--- src/rtl/shift_reg_pkg.sv ---
// Shared definitions for the universal shift register: mode encodings and
// the parameter legality check used at elaboration time.
package shift_reg_pkg;

  localparam logic [1:0] MODE_HOLD = 2'b00;
  localparam logic [1:0] MODE_UP   = 2'b01;
  localparam logic [1:0] MODE_DOWN = 2'b10;
  localparam logic [1:0] MODE_LOAD = 2'b11;

  // CNT must be able to hold the value WIDTH itself, since it saturates there.
  function automatic bit cw_fits(input int width, input int cw);
    return (64'd1 << cw) > 64'(width);
  endfunction

endpackage

--- src/rtl/shift_reg_cell.sv ---
// One stage of the universal shift register: 4:1 next-state select
// (own bit, lower neighbour, upper neighbour, parallel bit) feeding a flop.
module shift_reg_cell
  import shift_reg_pkg::*;
(
  input  logic       clk,
  input  logic       rst,
  input  logic [1:0] mode,
  input  logic       lo_bit,
  input  logic       hi_bit,
  input  logic       par_bit,
  output logic       q
);

  logic d;

  always_comb begin
    // NOTE: default assigned first so no path leaves d unassigned (no latch).
    d = q;
    case (mode)
      MODE_HOLD: d = q;
      MODE_UP:   d = lo_bit;
      MODE_DOWN: d = hi_bit;
      default:   d = par_bit;
    endcase
  end

  // NOTE: non-blocking for flop state so every stage samples pre-edge values.
  always_ff @(posedge clk) begin
    if (rst) q <= 1'b0;
    else     q <= d;
  end

endmodule

--- src/rtl/shift_reg_univ.sv ---
// Parametrised universal shift register with saturating accepted-bit count.
// Optional rotate input ROT is enabled by defining SHIFT_REG_ROTATE_EN.
module shift_reg_univ
  import shift_reg_pkg::*;
#(
  parameter int WIDTH = 8,
  parameter int CW    = 4
) (
  input  logic             C,
  input  logic             R,
  input  logic [1:0]       M,
`ifdef SHIFT_REG_ROTATE_EN
  input  logic             ROT,
`endif
  input  logic             SIL,
  input  logic             SIH,
  input  logic [WIDTH-1:0] P,
  output logic [WIDTH-1:0] Q,
  output logic             SOH,
  output logic             SOL,
  output logic [CW-1:0]    CNT,
  output logic             FULL
);

  localparam logic [CW-1:0] CNT_MAX = CW'(WIDTH);

  if (WIDTH < 2 || WIDTH > 32) begin : g_width_check
    $error("shift_reg_univ: WIDTH must be in 2..32");
  end
  if (!cw_fits(WIDTH, CW)) begin : g_cw_check
    $error("shift_reg_univ: CW too narrow, need 2**CW > WIDTH");
  end

  logic rot;
`ifdef SHIFT_REG_ROTATE_EN
  assign rot = ROT;
`else
  assign rot = 1'b0;
`endif

  // End stages take the serial inputs, or the opposite end bit when rotating.
  logic lo_edge;
  logic hi_edge;
  assign lo_edge = rot ? Q[WIDTH-1] : SIL;
  assign hi_edge = rot ? Q[0]       : SIH;

  for (genvar i = 0; i < WIDTH; i++) begin : g_stage
    logic lo_bit;
    logic hi_bit;
    if (i == 0) begin : g_lo_edge
      assign lo_bit = lo_edge;
    end else begin : g_lo_inner
      assign lo_bit = Q[i-1];
    end
    if (i == WIDTH - 1) begin : g_hi_edge
      assign hi_bit = hi_edge;
    end else begin : g_hi_inner
      assign hi_bit = Q[i+1];
    end

    shift_reg_cell u_cell (
      .clk    (C),
      .rst    (R),
      .mode   (M),
      .lo_bit (lo_bit),
      .hi_bit (hi_bit),
      .par_bit(P[i]),
      .q      (Q[i])
    );
  end

  // A rotate moves existing bits only, so it is not an accepted serial bit.
  logic accept;
  assign accept = (M == MODE_UP || M == MODE_DOWN) && !rot;

  logic [CW-1:0] cnt_q;

  always_ff @(posedge C) begin
    if (R)                                cnt_q <= '0;
    else if (M == MODE_LOAD)              cnt_q <= '0;
    else if (accept && cnt_q != CNT_MAX)  cnt_q <= cnt_q + 1'b1;
  end

  assign CNT  = cnt_q;
  assign FULL = (cnt_q == CNT_MAX);
  assign SOH  = Q[WIDTH-1];
  assign SOL  = Q[0];

endmodule

--- config.mk ---
export PLATFORM = asap7
export DESIGN_NAME = shift_reg_univ
export DESIGN_NICKNAME = d
export VERILOG_FILES = /design/src/rtl/shift_reg_pkg.sv /design/src/rtl/shift_reg_cell.sv /design/src/rtl/shift_reg_univ.sv
export SDC_FILE = /design/constraint.sdc
export NUM_CORES = 1
export LEC_CHECK = 0
export BUFFER_PORTS_ARGS = -buffer_cell BUFx4_ASAP7_75t_R
export CORE_MARGIN = 0.75
export CORE_UTILIZATION = 51
export CORNER = BC
export DETAILED_ROUTE_END_ITERATION = 6
export PLACE_DENSITY = 0.8
export RECOVER_POWER = 25
export SLEW_MARGIN = 20
export SYNTH_ARGS = -nofsm -noshare
export SYNTH_HDL_FRONTEND = slang
export SYNTH_SLANG_ARGS = --single-unit
--- constraint.sdc ---
# times in ps, capacitances in fF
create_clock -name C -period 140 [get_ports C]
set_input_delay 7 -clock C [delete_from_list [all_inputs] [get_ports C]]
set_output_delay 7 -clock C [all_outputs]
set_load 1 [all_outputs]
* Word level (Yosys, flattened, before mapping)
Cells that the tools add are included.
Cells by class: shift-type cells 0, multipliers 0, bitwise gates (word level) 0, add/subtract/negate cells 1, div/mod/pow operators 0, multiplexer cells 8, equal/unequal tests 5, reductions and logical operators 4, order comparisons 0
Operators by type and width (count):
- $pmux 1 s3 | 8
- $add 4x1->4 const B | 1
- $eq 2x2->1 const B | 2
- $eq 4x4->1 const B | 1
- $ne 4x4->1 const B | 1
- $eq 2x1->1 const B | 1
- $logic_not 2->1 | 1
- $reduce_or 2->1 | 1
- $logic_and 1x1->1 | 1
- $logic_or 1x1->1 | 1
Word-level totals: memory bits (writable) 0, memories 0, word-level logic and storage cells 27, ROM bits 0, bits in registers 12, output and inout port bits 15, latch bits 0

* Logic depth before layout (Yosys ltp)
Gate-level depths: netlist (run 1).
depth in word-level cells 3, depth in mapped cells 5, depth with buffers taken out 3

* By module
From an unflattened synthesis (run 1), not the netlist that was laid out.
Second synthesis, totals: cells, all modules 108, area, all modules 11.810 um^2
By module, submodules not included:
- shift_reg_cell | area an instance 0.991 um^2, seq. area each 0.292 um^2, instances 8, cells an instance 9
- shift_reg_univ | area an instance 3.878 um^2, seq. area each 1.166 um^2, instances 1, cells an instance 36

* Worst setup path after synthesis (run 1)
No wires, ideal clock.
path kind register to register, start point register cnt_q[0] (netlist: CNT[0]), end point register cnt_q[3] (netlist: CNT[3]), arrival 101.4 ps, period minus slack after synthesis 116.5 ps, stages on the path, launching flop included 4, slack 23.5 ps, path buffers 0, setup time 15.0 ps, cell sequence DFFHQNx1 > OR2x2 > OA31x2 > OA21x2
On the way: longest elaborated chain between the ends 2
Ends and longest elaborated chain:
- start, declared | RTL line shift_reg_univ.sv:76 | logic [CW-1:0] cnt_q;
- start signal, assigned | RTL line shift_reg_univ.sv:81 | else if (accept && cnt_q != CNT_MAX) cnt_q <= cnt_q + 1'b1;
- branches (longest 2 deep; another with $add 4x1->4)
Parallel ways; which one is timed is not known. A chain may end at the register's enable or synchronous reset.

* Worst setup path after layout (run 1)
start point register cnt_q[3] (netlist: CNT[3]), end point output port FULL
On the way: longest elaborated chain between the ends 1
Ends and longest elaborated chain:
- $eq 4x4->1 | RTL line shift_reg_univ.sv:85 | assign FULL = (cnt_q == CNT_MAX);
- end, declared | RTL line shift_reg_univ.sv:22 | output logic FULL
No other way between the ends.

==> results.cfg, run 1 <==
[detailed_routing]
route.detailed.drc = 0
wl_m2_um = 80
ant_nets = 0
vias = 911
wl_m3_um = 105
wl_m4_um = 18
wl_um = 216
vias_per_cell = 5.77
initialDrtViolationCount = 11
firstDrtPassIters = 2
wl_per_cell_um = 1.37

[worst_setup_path]
worstPathMaxFanout = 3
cp-start-kind = flip-flop
slowest_stage = DFFHQNx1
critPathCaptureType = primary output
cpPeakStageDelay_ps = 43
crit_type = reg2out
crit_required_ps = 133
crit_arrival_ps = 126
path_cells = INVx1, AND4x1, BUFx4
path_buf_inv = 2
crit_family = flip-flops

[placement]
dp_slack_ps = 13.6
place_area_um2 = 14.5
gp_congestion = 0.480
dp_hpwl_um = 168
io_buffers = 28

[pwr]
worst_ir_drop_vdd_v = 0.00777
cellPowerDensity_mw_per_mm2 = 21600
clockPowerShare = 0.222
combPwrFrac = 0.304
p_int_mw = 0.227
power.switching_mw = 0.0901
switching_share = 0.284
power.share.sequential = 0.474
p_leak_nw = 9.71

[clock_tree]
cts-root-buf = BUFx2
postCtsSetupBuffers = 0
cts_hold_buf = 0
cts-buffers-inserted = 3
ctsResizeCount = 0
cts_buffer_depth = 2
clk_pin_slew_worst_paths_ps = 15
htreeDepth = 1
cts_tree = done
cts.sinks = 12
insertion_delay_ps = 30

[synth]
ys.flop_type = DFFHQNx1
ys_seq_elements = 12
syn_area_um2 = 11.9
ys_types = 24
synth_top_area_share = 0.295
postSynthCellCount = 105
syn_avg_cell_area_um2 = 0.113
ys_top_cells_by_count = 16 x OR3x1, 15 x INVx1, 12 x DFFHQNx1
synth_nets = 119
yosysWarningCount = 1
netlist_top_cells_area = DFFHQNx1 30%, OR3x1 12%, AND4x1 6.9%
yosysMostFrequentCell = OR3x1
ys_seq_area_frac = 0.295
synth_area_leader_cell = DFFHQNx1
async_flop_share = 0

[global_route]
track_usage = 0.0695
overflow = 0
grt_max_degree = 20
grt_pass1_vias = 877
grt_first_pass_wirelength_um = 362

[timing]
worst_pin_slew_ps = 53.1
skew_ps = 1.69
min_period_over_period = 0.953
fin_tns_setup_ps = 0
setup_viol = 0
slew_violations = 0
finalCriticalPeriod_ps = 133
finalHoldViolations = 0
fmax_mhz = 7490
slew_headroom = 0.834
rsz0062_at_grt = no
worst_slack_ps = 6.57

[floorplanning]
die_h_um = 6.32
start_util = 0.537
rows = 17
die_w_um = 6.32
fp.coreArea_um2 = 22.1
die_area_um2 = 40.0
io-pin-count = 29

[final_layout]
syn2layout_area_growth_pct = 24.2
fillers = 143
fin_nets = 140
fin_area_um2 = 14.7
antenna_cells = 0
drive_gt1_frac = 0.435
finish.utilization = 0.668

[run_status]
outcome = finished, final reports clean

[min_path]
hold_path.class = in2reg

[run]
maxCapViolCount = 0
[layout by cell type, fill, tap and decap left out, drive strengths merged]
cell / count
AND2: 8
AO21: 3
INV: 16
OA211: 3
AO211: 1
OR2: 2
DFFHQN: 12
AND3: 1
BUF: 31
AND4: 9
XOR2: 1
OR3: 16
OA31: 1
NOR2: 8
OA21: 4
NAND2: 8
[state kept, by name (all words and copies together) (netlist names)]
signal,count
CNT,4
g_stage.u_cell.q,8
[cell type report]
type,instances,area (um2),share of cell area
Multi-Input combinational cell,65,6.44,0.438
Sequential cell,12,3.50,0.238
Timing Repair Buffer,28,2.86,0.194
Tap cell,34,0.991,0.0673
Inverter,16,0.714,0.0485
Clock buffer,3,0.219,0.0149
[kinds of logic (layout without fill, tap and decap cells)]
logic type / Yosys count / after routing / synth area share
AND/OR/NAND/NOR: 52 / 52 / 0.406
flip-flops: 12 / 12 / 0.295
buffers and inverters: 28 / 47 / 0.161
XOR/XNOR: 1 / 1 / 0.0135
AO/OA/AOI/OAI: 12 / 12 / 0.124
[power groups by stage]
stage | registers (mW) | logic, mW | clock network, mW
floorplan | 0.153 | 0.0729 | 0
global placement | 0.154 | 0.0959 | 0
detailed placement | 0.155 | 0.0965 | 0
CTS | 0.150 | 0.0968 | 0.0715
global route | 0.151 | 0.101 | 0.0757
finish | 0.150 | 0.0965 | 0.0704
[layer usage]
layer / up-vias / part of all wire / GRT usage
M2: 456 / 0.37 / 0.144
M7: - / 0 / 0
M3: 56 / 0.49 / 0.132
M1: 377 / - / -
M6: 0 / 0 / 0
M4: 22 / 0.083 / 0.0291
M5: 0 / 0.056 / 0.0355
[path summary, 6_finish.rpt]
check                      startpoint             endpoint  slack (ps)  cells after the start
setup / recovery               CNT[3]                 FULL           7                      3
hold / removal                    SIL  g_stage[0].u_cell.q          10                      3
setup reg to reg               CNT[0]               CNT[3]          21                      3
hold reg to reg   g_stage[6].u_cell.q  g_stage[6].u_cell.q          46                      2
[metrics by stage]
step,hold slack [ps],total power [mW],instances
after floorplan,23.7,0.226,105
after CTS,9.57,0.319,158
after global routing,9.20,0.328,158
after detailed placement,42.9,0.251,155
final,10.1,0.317,158
after global placement,42.5,0.250,155
[worst reg2reg max path: stages (launching register included)]
cell,delay [ps]
DFFHQNx1,52
OR2x2,25
OA31x2,20
OA21x2,16
Power figures use the tool's default switching activity.
==> run 2: changes to the inputs <==
--- a/config.mk
+++ b/config.mk
@@ -15,4 +15,6 @@
 export SLEW_MARGIN = 20
 export SYNTH_ARGS = -nofsm -noshare
 export SYNTH_HDL_FRONTEND = slang
+export SYNTH_HIERARCHICAL = 1
+export SYNTH_MINIMUM_KEEP_SIZE = 0
 export SYNTH_SLANG_ARGS = --single-unit
==> run 2 against run 1 <==
Compared with the run above:
- die area shrank 0.28%
- sequential share of layout area shrank 1.5 points
- combinational power rose by 3.3%
- cell area rose by 6.5%
- non-clock buffer count up 4
- critical path depth stayed put
- total power decreased by 0.37%
- clock skew increased by 0.75 ps
- maximum frequency grew 2.1%
- routed wire length fell by 11%
- clock-buffer cell count unchanged
- global-route usage shrank 0.23 points
- largest power group unchanged
- highest routed layer unchanged
==> results.cfg, run 2 <==
[worst_setup_path]
crit_type = reg2out
path_cells = INVx1, AND4x1, BUFx4
slowest_stage = DFFHQNx1
critPathCaptureType = primary output
cpPeakStageDelay_ps = 43
crit_arrival_ps = 124
cp-start-kind = flip-flop
crit_required_ps = 133
path_buf_inv = 2
crit_path_start = CNT[3]
crit_family = flip-flops
r2r-start = CNT[2]
worstPathMaxFanout = 3

[clock_tree]
cts_tree = done
insertion_delay_ps = 31
ctsResizeCount = 0
cts.sinks = 12
cts-root-buf = BUFx2
htreeDepth = 1
clk_pin_slew_worst_paths_ps = 17
cts_buffer_depth = 2
cts-buffers-inserted = 3

[final_layout]
regMostFlops = g_stage.u_cell/q
fin_nets = 151
drive_gt1_frac = 0.430
final_cell_mix = 30 x INVx1, 28 x BUFx4, 17 x NAND2x1, 12 x DFFHQNx1, 10 x OA211x2
antenna_cells = 0
largest_register_ffs = 8
mostFrequentLayoutCell = INVx1
syn2layout_area_growth_pct = 32.8

[detailed_routing]
wl_um = 193
wl_m2_um = 77
wl_m3_um = 90
vias_per_cell = 5.50
route.detailed.drc = 0
initialDrtViolationCount = 5
firstDrtPassIters = 2
ant_nets = 0
vias = 930
wl_per_cell_um = 1.14
wl_m4_um = 13

[timing]
worst_pin_slew_ps = 40.4
rsz0062_at_grt = no
min_period_over_period = 0.934
slew_violations = 0
worst_slack_ps = 9.29
fin_tns_setup_ps = 0
setup_viol = 0
slew_headroom = 0.874
finalCriticalPeriod_ps = 131
finalHoldViolations = 0
fmax_mhz = 7650
skew_ps = 2.44

[pwr]
p_leak_nw = 9.10
worst_ir_drop_vdd_v = 0.00561
cellPowerDensity_mw_per_mm2 = 20200
total_power_mw = 0.316

[floorplanning]
io-pin-count = 29
fp.coreArea_um2 = 22.1
die_h_um = 6.31
die_w_um = 6.31
start_util = 0.535
die_area_um2 = 39.8
rows = 17

[synth]
ys_types = 18
synth_nets = 122
ys_seq_area_frac = 0.296
netlist_top_cells_area = DFFHQNx1 30%, NAND2x1 13%, AOI211x1 12%
synth_top_area_share = 0.296
syn_area_um2 = 11.8
async_flop_share = 0
ys_seq_elements = 12
yosysWarningCount = 40
ys_top_cells_by_count = 30 x INVx1, 17 x NAND2x1, 12 x DFFHQNx1, 10 x OA211x2, 9 x OA21x2
postSynthCellCount = 108
yosysMostFrequentCell = INVx1
syn_avg_cell_area_um2 = 0.109
ys.flop_type = DFFHQNx1
synth_area_leader_cell = DFFHQNx1

[run_status]
outcome = finished, final reports clean

[global_route]
track_usage = 0.0671
overflow = 0
grt_max_degree = 21
grt_first_pass_wirelength_um = 350
grt_pass1_vias = 953

[placement]
gp_congestion = 0.492
dp_hpwl_um = 155
io_buffers = 28
dp_slack_ps = 17.0

[min_path]
hold_path.class = in2reg
worstHoldStart = R

[run]
maxCapViolCount = 0
==> run 2: what timing repair did <==
| action | in CTS | in global routing |
|---|---|---|
| endpoints found under the setup margin | 0 | 1 |
| setup buffers | 0 | 1 |
| hold buffers | 1 | 0 |
| hold endpoints to repair | 8 | 0 |
==> run 2: logic make-up (layout without fill, tap and decap cells) <==
family                 Yosys count  in the layout  share of synthesized area
XOR/XNOR                         1              1                     0.0148
AND/OR/NAND/NOR                 26             26                      0.196
AO/OA/AOI/OAI                   31             31                      0.332
buffers and inverters           38             65                      0.160
flip-flops                      12             12                      0.296
==> run 2: per-layer routing <==
metal,share of wire,global-route usage,up-vias
M4,0.067,0.0249,20
M7,0,0,-
M2,0.40,0.135,466
M3,0.47,0.129,50
M1,-,-,394
M5,0.057,0.0398,0
M6,0,0,0
==> run 2: path summary, 6_finish.rpt <==
check                        endpoint  slack [ps]  cells after the start
hold reg to reg   g_stage[6].u_cell/q          53                      2
setup / recovery                 FULL           9                      3
hold / removal    g_stage[3].u_cell/q           4                      3
setup reg to reg               CNT[3]          22                      3
==> run 2: per-stage QoR <==
step                       util  hold WS (ps)  cell area [um2]  std cells
after floorplan               -          2.26             11.8        108
after global placement    0.694          27.5             15.3        164
after detailed placement  0.694          27.9             15.3        164
after CTS                 0.707          4.94             15.6        168
after global routing      0.711          3.66             15.7        169
final                     0.711          4.03             15.7        169
==> run 2: final cells by class <==
type | count | area, um2
fill | 133 | 6.37
clock buffer | 3 | 0.219
multi-input combinational | 58 | 6.42
timing repair buffer | 32 | 3.25
sequential | 12 | 3.50
tap | 34 | 0.991
inverter | 30 | 1.31
==> run 2: power breakdown <==
group | internal (mW) | leakage (nW) | switching (mW)
clock | 0.0290 | 0.130 | 0.0428
combinational | 0.0558 | 7.03 | 0.0438
sequential | 0.139 | 1.94 | 0.00595
total | 0.224 | 9.10 | 0.0926
==> run 2: worst min-delay path, cell delays in order <==
cell and delay (ps):
BUFx2 10, BUFx4 22, AOI211x1 8
